--- src/rtl/if_fetch_ctrl.sv ---
// IF-stage fetch sequencer: owns the PC, reads Instruction_Memory and loads the IF/ID register.
// Define IFETCH_PERF_CNT_EN to implement the fetch/stall performance counters.
module if_fetch_ctrl #(
  parameter int              AddrBits  = 16,
  parameter int              DataWidth = 16,
  parameter logic [AddrBits-1:0] ResetPC = 16'h0000,
  parameter int              PCStep    = 1
) (
  input  logic                 clk,
  input  logic                 rst,
  input  logic                 stall,
  input  logic                 branch_taken,
  input  logic [AddrBits-1:0]  branch_target,
  input  logic                 halt,
  output logic [AddrBits-1:0]  ReadAddr,
  input  logic [DataWidth-1:0] ReadData,
  output logic [DataWidth-1:0] instr,
  output logic [AddrBits-1:0]  instr_pc,
  output logic                 instr_valid,
  output logic                 halted,
  output logic [15:0]          fetch_count,
  output logic [15:0]          stall_count
);

  typedef enum logic [1:0] {
    RUN      = 2'd0,
    REDIRECT = 2'd1,
    HALT     = 2'd2
  } state_t;

  state_t               state_q, state_d;
  logic [AddrBits-1:0]  pc_q, pc_d;
  logic [DataWidth-1:0] instr_q, instr_d;
  logic [AddrBits-1:0]  instr_pc_q, instr_pc_d;
  logic                 valid_q, valid_d;

  // REDIRECT differs from RUN only in where it returns; a stall there keeps the bubble.
  always_comb begin
    state_d    = state_q;
    pc_d       = pc_q;
    instr_d    = instr_q;
    instr_pc_d = instr_pc_q;
    valid_d    = valid_q;
    unique case (state_q)
      RUN, REDIRECT: begin
        if (halt) begin
          valid_d = 1'b0;
          state_d = HALT;
        end else if (branch_taken) begin
          pc_d    = branch_target;
          instr_d = '0;
          valid_d = 1'b0;
          state_d = REDIRECT;
        end else if (!stall) begin
          instr_d    = ReadData;
          instr_pc_d = pc_q;
          valid_d    = 1'b1;
          pc_d       = pc_q + AddrBits'(PCStep);
          state_d    = RUN;
        end
      end
      default: begin
      end
    endcase
  end

  always_ff @(posedge clk or posedge rst) begin
    if (rst) begin
      state_q    <= RUN;
      pc_q       <= ResetPC;
      instr_q    <= '0;
      instr_pc_q <= '0;
      valid_q    <= 1'b0;
    end else begin
      state_q    <= state_d;
      pc_q       <= pc_d;
      instr_q    <= instr_d;
      instr_pc_q <= instr_pc_d;
      valid_q    <= valid_d;
    end
  end

  assign ReadAddr    = pc_q;
  assign instr       = instr_q;
  assign instr_pc    = instr_pc_q;
  assign instr_valid = valid_q;
  assign halted      = (state_q == HALT);

`ifdef IFETCH_PERF_CNT_EN
  logic        active;
  logic        fetch_inc;
  logic        stall_inc;
  logic [15:0] fetch_count_q, fetch_count_d;
  logic [15:0] stall_count_q, stall_count_d;

  assign active    = (state_q != HALT) && !halt && !branch_taken;
  assign fetch_inc = active && !stall;
  assign stall_inc = active && stall;

  // Both counters saturate rather than wrap.
  always_comb begin
    fetch_count_d = fetch_count_q;
    stall_count_d = stall_count_q;
    if (fetch_inc && (fetch_count_q != 16'hFFFF)) fetch_count_d = fetch_count_q + 16'd1;
    if (stall_inc && (stall_count_q != 16'hFFFF)) stall_count_d = stall_count_q + 16'd1;
  end

  always_ff @(posedge clk or posedge rst) begin
    if (rst) begin
      fetch_count_q <= '0;
      stall_count_q <= '0;
    end else begin
      fetch_count_q <= fetch_count_d;
      stall_count_q <= stall_count_d;
    end
  end

  assign fetch_count = fetch_count_q;
  assign stall_count = stall_count_q;
`else
  assign fetch_count = 16'h0000;
  assign stall_count = 16'h0000;
`endif

endmodule

--- config.mk ---
export PLATFORM = asap7
export DESIGN_NAME = if_fetch_ctrl
export DESIGN_NICKNAME = d
export VERILOG_FILES = /design/src/rtl/if_fetch_ctrl.sv
export SDC_FILE = /design/constraint.sdc
export NUM_CORES = 1
export LEC_CHECK = 0
export ABC_AREA = 1
export CORE_ASPECT_RATIO = 1.1
export CORE_MARGIN = 1
export CORE_UTILIZATION = 57
export CORNER = TC
export CTS_CLUSTER_DIAMETER = 25
export CTS_CLUSTER_SIZE = 20
export DETAILED_ROUTE_END_ITERATION = 7
export DONT_BUFFER_PORTS = 1
export GPL_ROUTABILITY_DRIVEN = 0
export GPL_TIMING_DRIVEN = 0
export HOLD_SLACK_MARGIN = 6.0
export PLACE_DENSITY = 0.87
export SKIP_LAST_GASP = 1
export SLEW_MARGIN = 40
export SYNTH_ARGS = -nofsm -noshare
export SYNTH_HDL_FRONTEND = slang
export SYNTH_SLANG_ARGS = --single-unit
export TNS_END_PERCENT = 10
--- constraint.sdc ---
# times in ps, capacitances in fF
create_clock -name clk -period 230 [get_ports clk]
set_input_delay 11.5 -clock clk [delete_from_list [all_inputs] [get_ports clk]]
set_output_delay 11.5 -clock clk [all_outputs]
set_load 1 [all_outputs]
==> metrics.yaml, run 1 <==
worst_setup_path:
  reg2regPathDepth: 6
  worstPathArrival_ps: 277
  cp_data_required_time_ps: 273
  worstSetupEndpointType: "flip-flop"
  start_kind: "flip-flop"
  r2r_setup_slack_ps: -4
  cp-startpoint: "ReadAddr[4]$_DFFE_PP0P_"
  cp_max_fo: 5
  rr_endpoint: "ReadAddr[11]$_DFFE_PP0P_"
  endpoint: "ReadAddr[11]$_DFFE_PP0P_"
  regToRegStartpoint: "ReadAddr[4]$_DFFE_PP0P_"
  worstSetupPathType: "flip-flop to flip-flop"
sta:
  fin_ws_ps: -3.824
  rsz0062_at_grt: "true"
  hold_viol: 0
  worst_pin_slew_ps: 113.0
  fin_crit_sh_pct: 101.7
  fin_skew_ps: 5.575
  period_minus_slack_ps: 233.8
  tns_ps: -18.66
  max_freq_mhz: 4277
  finalMaxSlewViolations: 0
  setup_viol: 9
  slew_headroom_pct: 64.69
synthesis:
  yosysUniqueCellTypes: 29
  synthCells: 328
  yosys_warnings: 1
  syn_area_um2: 44.34
  syn_area_per_cell_um2: 0.1352
  synth-seq-area-share_pct: 43.60
  ys_ff_latch: 51
route:
  post_drt_wl_per_cell_um: 1.813
  drt_wl_total_mm: 1.155
  vias: 3742
  drc: 0
  vias_per_cell: 5.874
  drt_iter0_drc: 55
  first_pass_iters: 3
  ant_nets: 0
place:
  place_area_um2: 50.27
  portBuffers: 0
  dp_hpwl_um: 726
  pre_cts_slack_ps: -17.99
global_route:
  grt_pass1_wl_mm: 1.651
  gr-total-overflow: 0
  first_global_vias: 3449
  grt.total_usage_pct: 11.03
  grt_start_max_net_pins: 30
outcome:
  outcome: "complete, but fails checks"
  failed_checks: "negative setup slack"
final_layout:
  drive_gt1_share_pct: 43.61
  final_cell_area_um2: 62.59
  mostFrequentLayoutCells: "179 x BUFx2, 57 x INVx1, 51 x DFFASRHQNx1, 51 x TIEHIx1, 33 x NOR2x1"
  antenna_cells: 0
  final_util_pct: 83.93
  final_common_cell: "BUFx2"
  final_net_count: 608
  area_delta_synth_final_pct: 41.17
floorplanning:
  die_h_um: 11.25
  ios: 119
  die_area_um2: 117.1
  row_count: 33
  dieWidth_um: 10.41
  coreArea_um2: 74.58
  initial_core_util_pct: 59.45
run:
  drv_cap: 0
clock_tree:
  cts_max_level: 2
  clk_path_buf_depth: 2
  clk_pin_slew_ps: 44
  cts_tree: "done"
  cts_sinks: 51
  clock_latency_ps: 57
  numCtsBuffers: 5
  cts-root-buf: "BUFx2"
power:
  p_leak_nw: 54.26
  total_power_w: 0.0003620
  vdd_drop_max_uv: 2205
  p_per_area_nw_per_um2: 5783
hold_path:
  hold_path.class: "primary input to flip-flop"
logic make-up after synthesis:
family,count (synthesis),synth area share [%]
AO/OA/AOI/OAI,85,22.43
buffers and inverters,106,14.96
flip-flops,51,43.60
other,2,0.1973
AND/OR/NAND/NOR,84,18.81
area by class of cell:
cell class | count | area (µm²)
buffer | 44 | 3.864
clock buffer | 6 | 0.4374
clock inverter | 1 | 0.07290
fill | 292 | 11.98
inverter | 62 | 2.829
multi-input combinational | 169 | 18.46
sequential | 51 | 19.33
tap | 66 | 1.925
tie | 83 | 3.630
timing repair buffer | 155 | 12.04
critical path, stage by stage, from the launching register on:
cell and delay, ps:
DFFASRHQNx1 87, NOR2x1 30, NAND2x1 28, NOR2x2 25, NAND3x1 20, AOI21x1 14, OAI21x1 15
cells in the mapped netlist:
cell type / instances / area, µm²
BUFx2: 37 / 2.697
NOR2x1: 35 / 3.062
AO22x1: 6 / 0.7873
NAND2x2: 8 / 1.166
AOI211x1: 2 / 0.3499
TIELOx1: 1 / 0.04374
AND2x2: 8 / 0.6998
AOI21x1: 10 / 1.166
INVx4: 1 / 0.08748
DFFASRHQNx1: 51 / 19.33
BUFx12f: 2 / 0.5249
AO22x2: 10 / 1.458
OA21x2: 2 / 0.2041
AND2x4: 2 / 0.2916
NOR3x1: 1 / 0.1604
NOR2x2: 2 / 0.2916
AOI22x1: 4 / 0.5832
TIEHIx1: 1 / 0.04374
OR2x2: 2 / 0.1750
NAND3x1: 3 / 0.4811
AO21x1: 23 / 2.012
OAI21x1: 24 / 2.799
INVx1: 58 / 2.537
INVx2: 3 / 0.1750
OA22x2: 1 / 0.1458
BUFx3: 2 / 0.1750
BUFx6f: 3 / 0.4374
NAND2x1: 23 / 2.012
OAI22x1: 3 / 0.4374
what timing repair did:
item,in CTS,in global routing
setup buffers,13,4
setup endpoints to repair,41,30
pin swaps,4,3
hold endpoints to repair,87,32
gates cloned,0,1
hold buffers,101,35
gates resized for setup,0,5
routing by layer:
metal	GRT usage, %	part of all wire, %	wire (µm)
M7	0	0	0
M6	0	0	0
M5	3.636	5.5	64
M4	3.558	14	164
M3	24.74	52	596
M2	21.67	29	330
worst min path at each step:
stage                      startpoint                       end  slack [ps]  cells past startpoint
finish                   branch_taken   ReadAddr[6]$_DFFE_PP0P_          10                      6
global placement         ReadData[13]     instr[13]$_DFFE_PP0P_          18                      1
CTS                 branch_target[12]  ReadAddr[12]$_DFFE_PP0P_         -19                      4
detailed placement                rst      instr[2]$_DFFE_PP0P_          11                      1
floorplan            branch_target[2]   ReadAddr[2]$_DFFE_PP0P_          18                      2
global route             branch_taken   ReadAddr[6]$_DFFE_PP0P_           9                      6
report_power, final:
part           switching (W)  internal (W)
Combinational      0.0000365     0.0000417
Clock              0.0000810     0.0000285
Sequential                 0      0.000174
Total               0.000118      0.000244
flip-flops by register name, summed over array words and instances (netlist names):
register,count
instr_pc,16
ReadAddr,16
instr,16
instr_valid,1
state_q,2
metrics by stage:
| step | hold WS, ps | instances |
|---|---|---|
| final | 10.22 | 637 |
| after global routing | 9.489 | 637 |
| after CTS | -18.53 | 597 |
| after detailed placement | 10.98 | 476 |
| after global placement | 17.96 | 475 |
| after floorplan | 17.62 | 409 |
Note: power is estimated with default switching activity, not from simulation.
==> inputs of run 2 (changes only) <==
--- a/config.mk
+++ b/config.mk
@@ -5,7 +5,6 @@
 export SDC_FILE = /design/constraint.sdc
 export NUM_CORES = 1
 export LEC_CHECK = 0
-export ABC_AREA = 1
 export CORE_ASPECT_RATIO = 1.1
 export CORE_MARGIN = 1
 export CORE_UTILIZATION = 57
==> run 2 against run 1 <==
The flow still finishes with violations (negative setup slack); maximum frequency decreased by 13%; via count increased by 4.6%; clock skew increased by 2.7 ps; die area decreased by 6.8%.
==> metrics.yaml, run 2 <==
final_layout:
  area_delta_synth_final_pct: 43.38
  final_common_cell: "BUFx2"
  multi_input_area_um2: 14.89
  final_net_count: 574
  antenna_cells: 0
  mostFrequentLayoutCells: "173 x BUFx2, 61 x INVx1, 51 x DFFASRHQNx1, 51 x TIEHIx1, 32 x TIELOx1"
  drive_gt1_share_pct: 44.69
  regArea_um2: 19.33
  final_util_pct: 84.44
  n_fill_cell: 275
synthesis:
  syn_area_per_cell_um2: 0.1342
  yosys.cell_count.top_type: "INVx1"
  synth_top_cells_by_count: "63 x INVx1, 51 x DFFASRHQNx1, 48 x BUFx2, 23 x OA21x2, 19 x AO32x1"
  yosysTopAreaCell: "DFFASRHQNx1"
  synth_top_area_share_pct: 47.54
  ys.flop_type: "DFFASRHQNx1"
  ys_async_sr_fraction_pct: 100.0
  yosys_warnings: 1
  synth-seq-area-share_pct: 47.54
  synth_area_leaders: "DFFASRHQNx1 48%, BUFx2 8.6%, INVx1 6.8%"
  synthCells: 303
  syn_area_um2: 40.66
  yosysUniqueCellTypes: 28
  ys_ff_latch: 51
power:
  p_sw_w: 0.0001229
  vdd_drop_max_uv: 2707
  seqPwrFrac_pct: 41.8
  netSwitchingFraction_pct: 35.06
  p_comb_share_pct: 21.1
  p_int_w: 0.0002277
  p_leak_nw: 48.19
  clkPwrFrac_pct: 37.1
  p_per_area_nw_per_um2: 6014
sta:
  fin_skew_ps: 8.278
  fin_crit_sh_pct: 117.2
  tns_ps: -726.9
  worst_pin_slew_ps: 118.9
  rsz0062_at_grt: "true"
  hold_viol: 0
  setup_viol: 47
  timing.hold.ws_ps: 8.195
  fin_ws_ps: -39.61
  finalMaxSlewViolations: 0
  period_minus_slack_ps: 269.6
  slew_headroom_pct: 62.84
  max_freq_mhz: 3709
route:
  post_drt_wl_per_cell_um: 2.062
  vias: 3916
  ant_nets: 0
  vias_per_cell: 6.516
  first_pass_iters: 3
  drt_iter0_drc: 83
  drt_wl_total_mm: 1.239
  drc: 0
clock_tree:
  cts_max_level: 2
  numCtsBuffers: 5
  clk_path_buf_depth: 2
  clock_latency_ps: 61
  clk_pin_slew_ps: 51
  cts_sinks: 51
  cts_tree: "done"
  cts-root-buf: "BUFx2"
global_route:
  first_global_vias: 3493
  grt_start_max_net_pins: 28
  grt_pass1_wl_mm: 1.743
  grt.total_usage_pct: 12.59
  gr-total-overflow: 0
floorplanning:
  die_h_um: 10.86
  coreArea_um2: 69.05
  initial_core_util_pct: 58.89
  row_count: 32
  dieWidth_um: 10.05
  die_area_um2: 109.2
  ios: 119
run:
  drv_cap: 0
worst_setup_path:
  start_kind: "flip-flop"
  worstSetupPathType: "flip-flop to flip-flop"
  worstSetupEndpointType: "flip-flop"
  cp_data_required_time_ps: 292
  worstPathArrival_ps: 331
  cp_max_fo: 7
place:
  dp_hpwl_um: 698.5
  portBuffers: 0
outcome:
  outcome: "complete, but fails checks"
  failed_checks: "negative setup slack"
hold_path:
  hold_path.class: "primary input to flip-flop"
[run 2: timing repair]
action | CTS | global route
gates cloned | 0 | 1
hold endpoints to repair | 86 | 23
pin swaps | 4 | 6
setup endpoints to repair | 47 | 46
setup buffers | 11 | 9
gates resized for setup | 12 | 1
hold buffers | 101 | 24
[run 2: stage by stage]
| step | setup WS, ps | area, µm² | total power (W) | std cells |
|---|---|---|---|---|
| after detailed placement | -49.26 | 46.44 | 0.0001888 | 449 |
| final | -39.61 | 58.31 | 0.0003507 | 601 |
| after global routing | -38.65 | 58.31 | 0.0003585 | 601 |
| after floorplan | -35.42 | 44.22 | 0.0001846 | 384 |
| after global placement | -48.65 | 46.09 | 0.0001868 | 448 |
| after CTS | -37.88 | 55.71 | 0.0003359 | 568 |
[run 2: layer usage]
metal | routed length (µm) | up-vias | track usage [%]
M7 | 0 | - | 0
M6 | 0 | 0 | 0
M5 | 83 | 0 | 5.782
M4 | 175 | 94 | 4.674
M3 | 659 | 484 | 27.97
M2 | 320 | 1977 | 22.73
M1 | - | 1361 | -
[run 2: final timing paths]
check	from	endpoint	slack (ps)	depth (start not counted)
setup / recovery	ReadAddr[4]$_DFFE_PP0P_	ReadAddr[13]$_DFFE_PP0P_	-40	5
hold / removal	branch_taken	ReadAddr[14]$_DFFE_PP0P_	8	3
setup reg to reg	ReadAddr[4]$_DFFE_PP0P_	ReadAddr[13]$_DFFE_PP0P_	-40	5
hold reg to reg	ReadAddr[12]$_DFFE_PP0P_	ReadAddr[12]$_DFFE_PP0P_	69	1
max in group asynchronous	rst	instr_pc[2]$_DFFE_PP0P_	126	6
min in group asynchronous	rst	instr[13]$_DFFE_PP0P_	20	5
[run 2: power groups by stage]
stage | Combinational [W] | Sequential [W] | Clock, W
floorplan | 0.0000319 | 0.000153 | 0
global placement | 0.0000340 | 0.000153 | 0
detailed placement | 0.0000361 | 0.000153 | 0
CTS | 0.0000627 | 0.000147 | 0.000127
global route | 0.0000775 | 0.000147 | 0.000134
finish | 0.0000741 | 0.000147 | 0.000130
[run 2: cell type report]
class                   count  share of cell area (%)
plain buffers              49                   6.602
clock buffers               6                  0.9752
multi-input cells         137                   25.53
repair buffers            147                   19.30
well taps                  64                   3.201
tie cells                  83                   6.227
clock inverters             1                  0.1750
flip-flops and latches     51                   33.16
inverters                  63                   4.826
[run 2: worst max-delay path, stage by stage, from the launching register on]
cell and delay [ps]:
DFFASRHQNx1 73, OR5x1 74, OR4x1 49, BUFx3 24
OR3x1 32, AND3x1 19
[run 2: logic make-up (layout without fill, tap and decap cells)]
group	after synthesis	after routing	synth area share, %
flops	51	51	47.54
other cells	2	83	0.2151
buf+inv	113	266	15.96
compound gates	83	83	23.81
simple gates	54	54	12.48
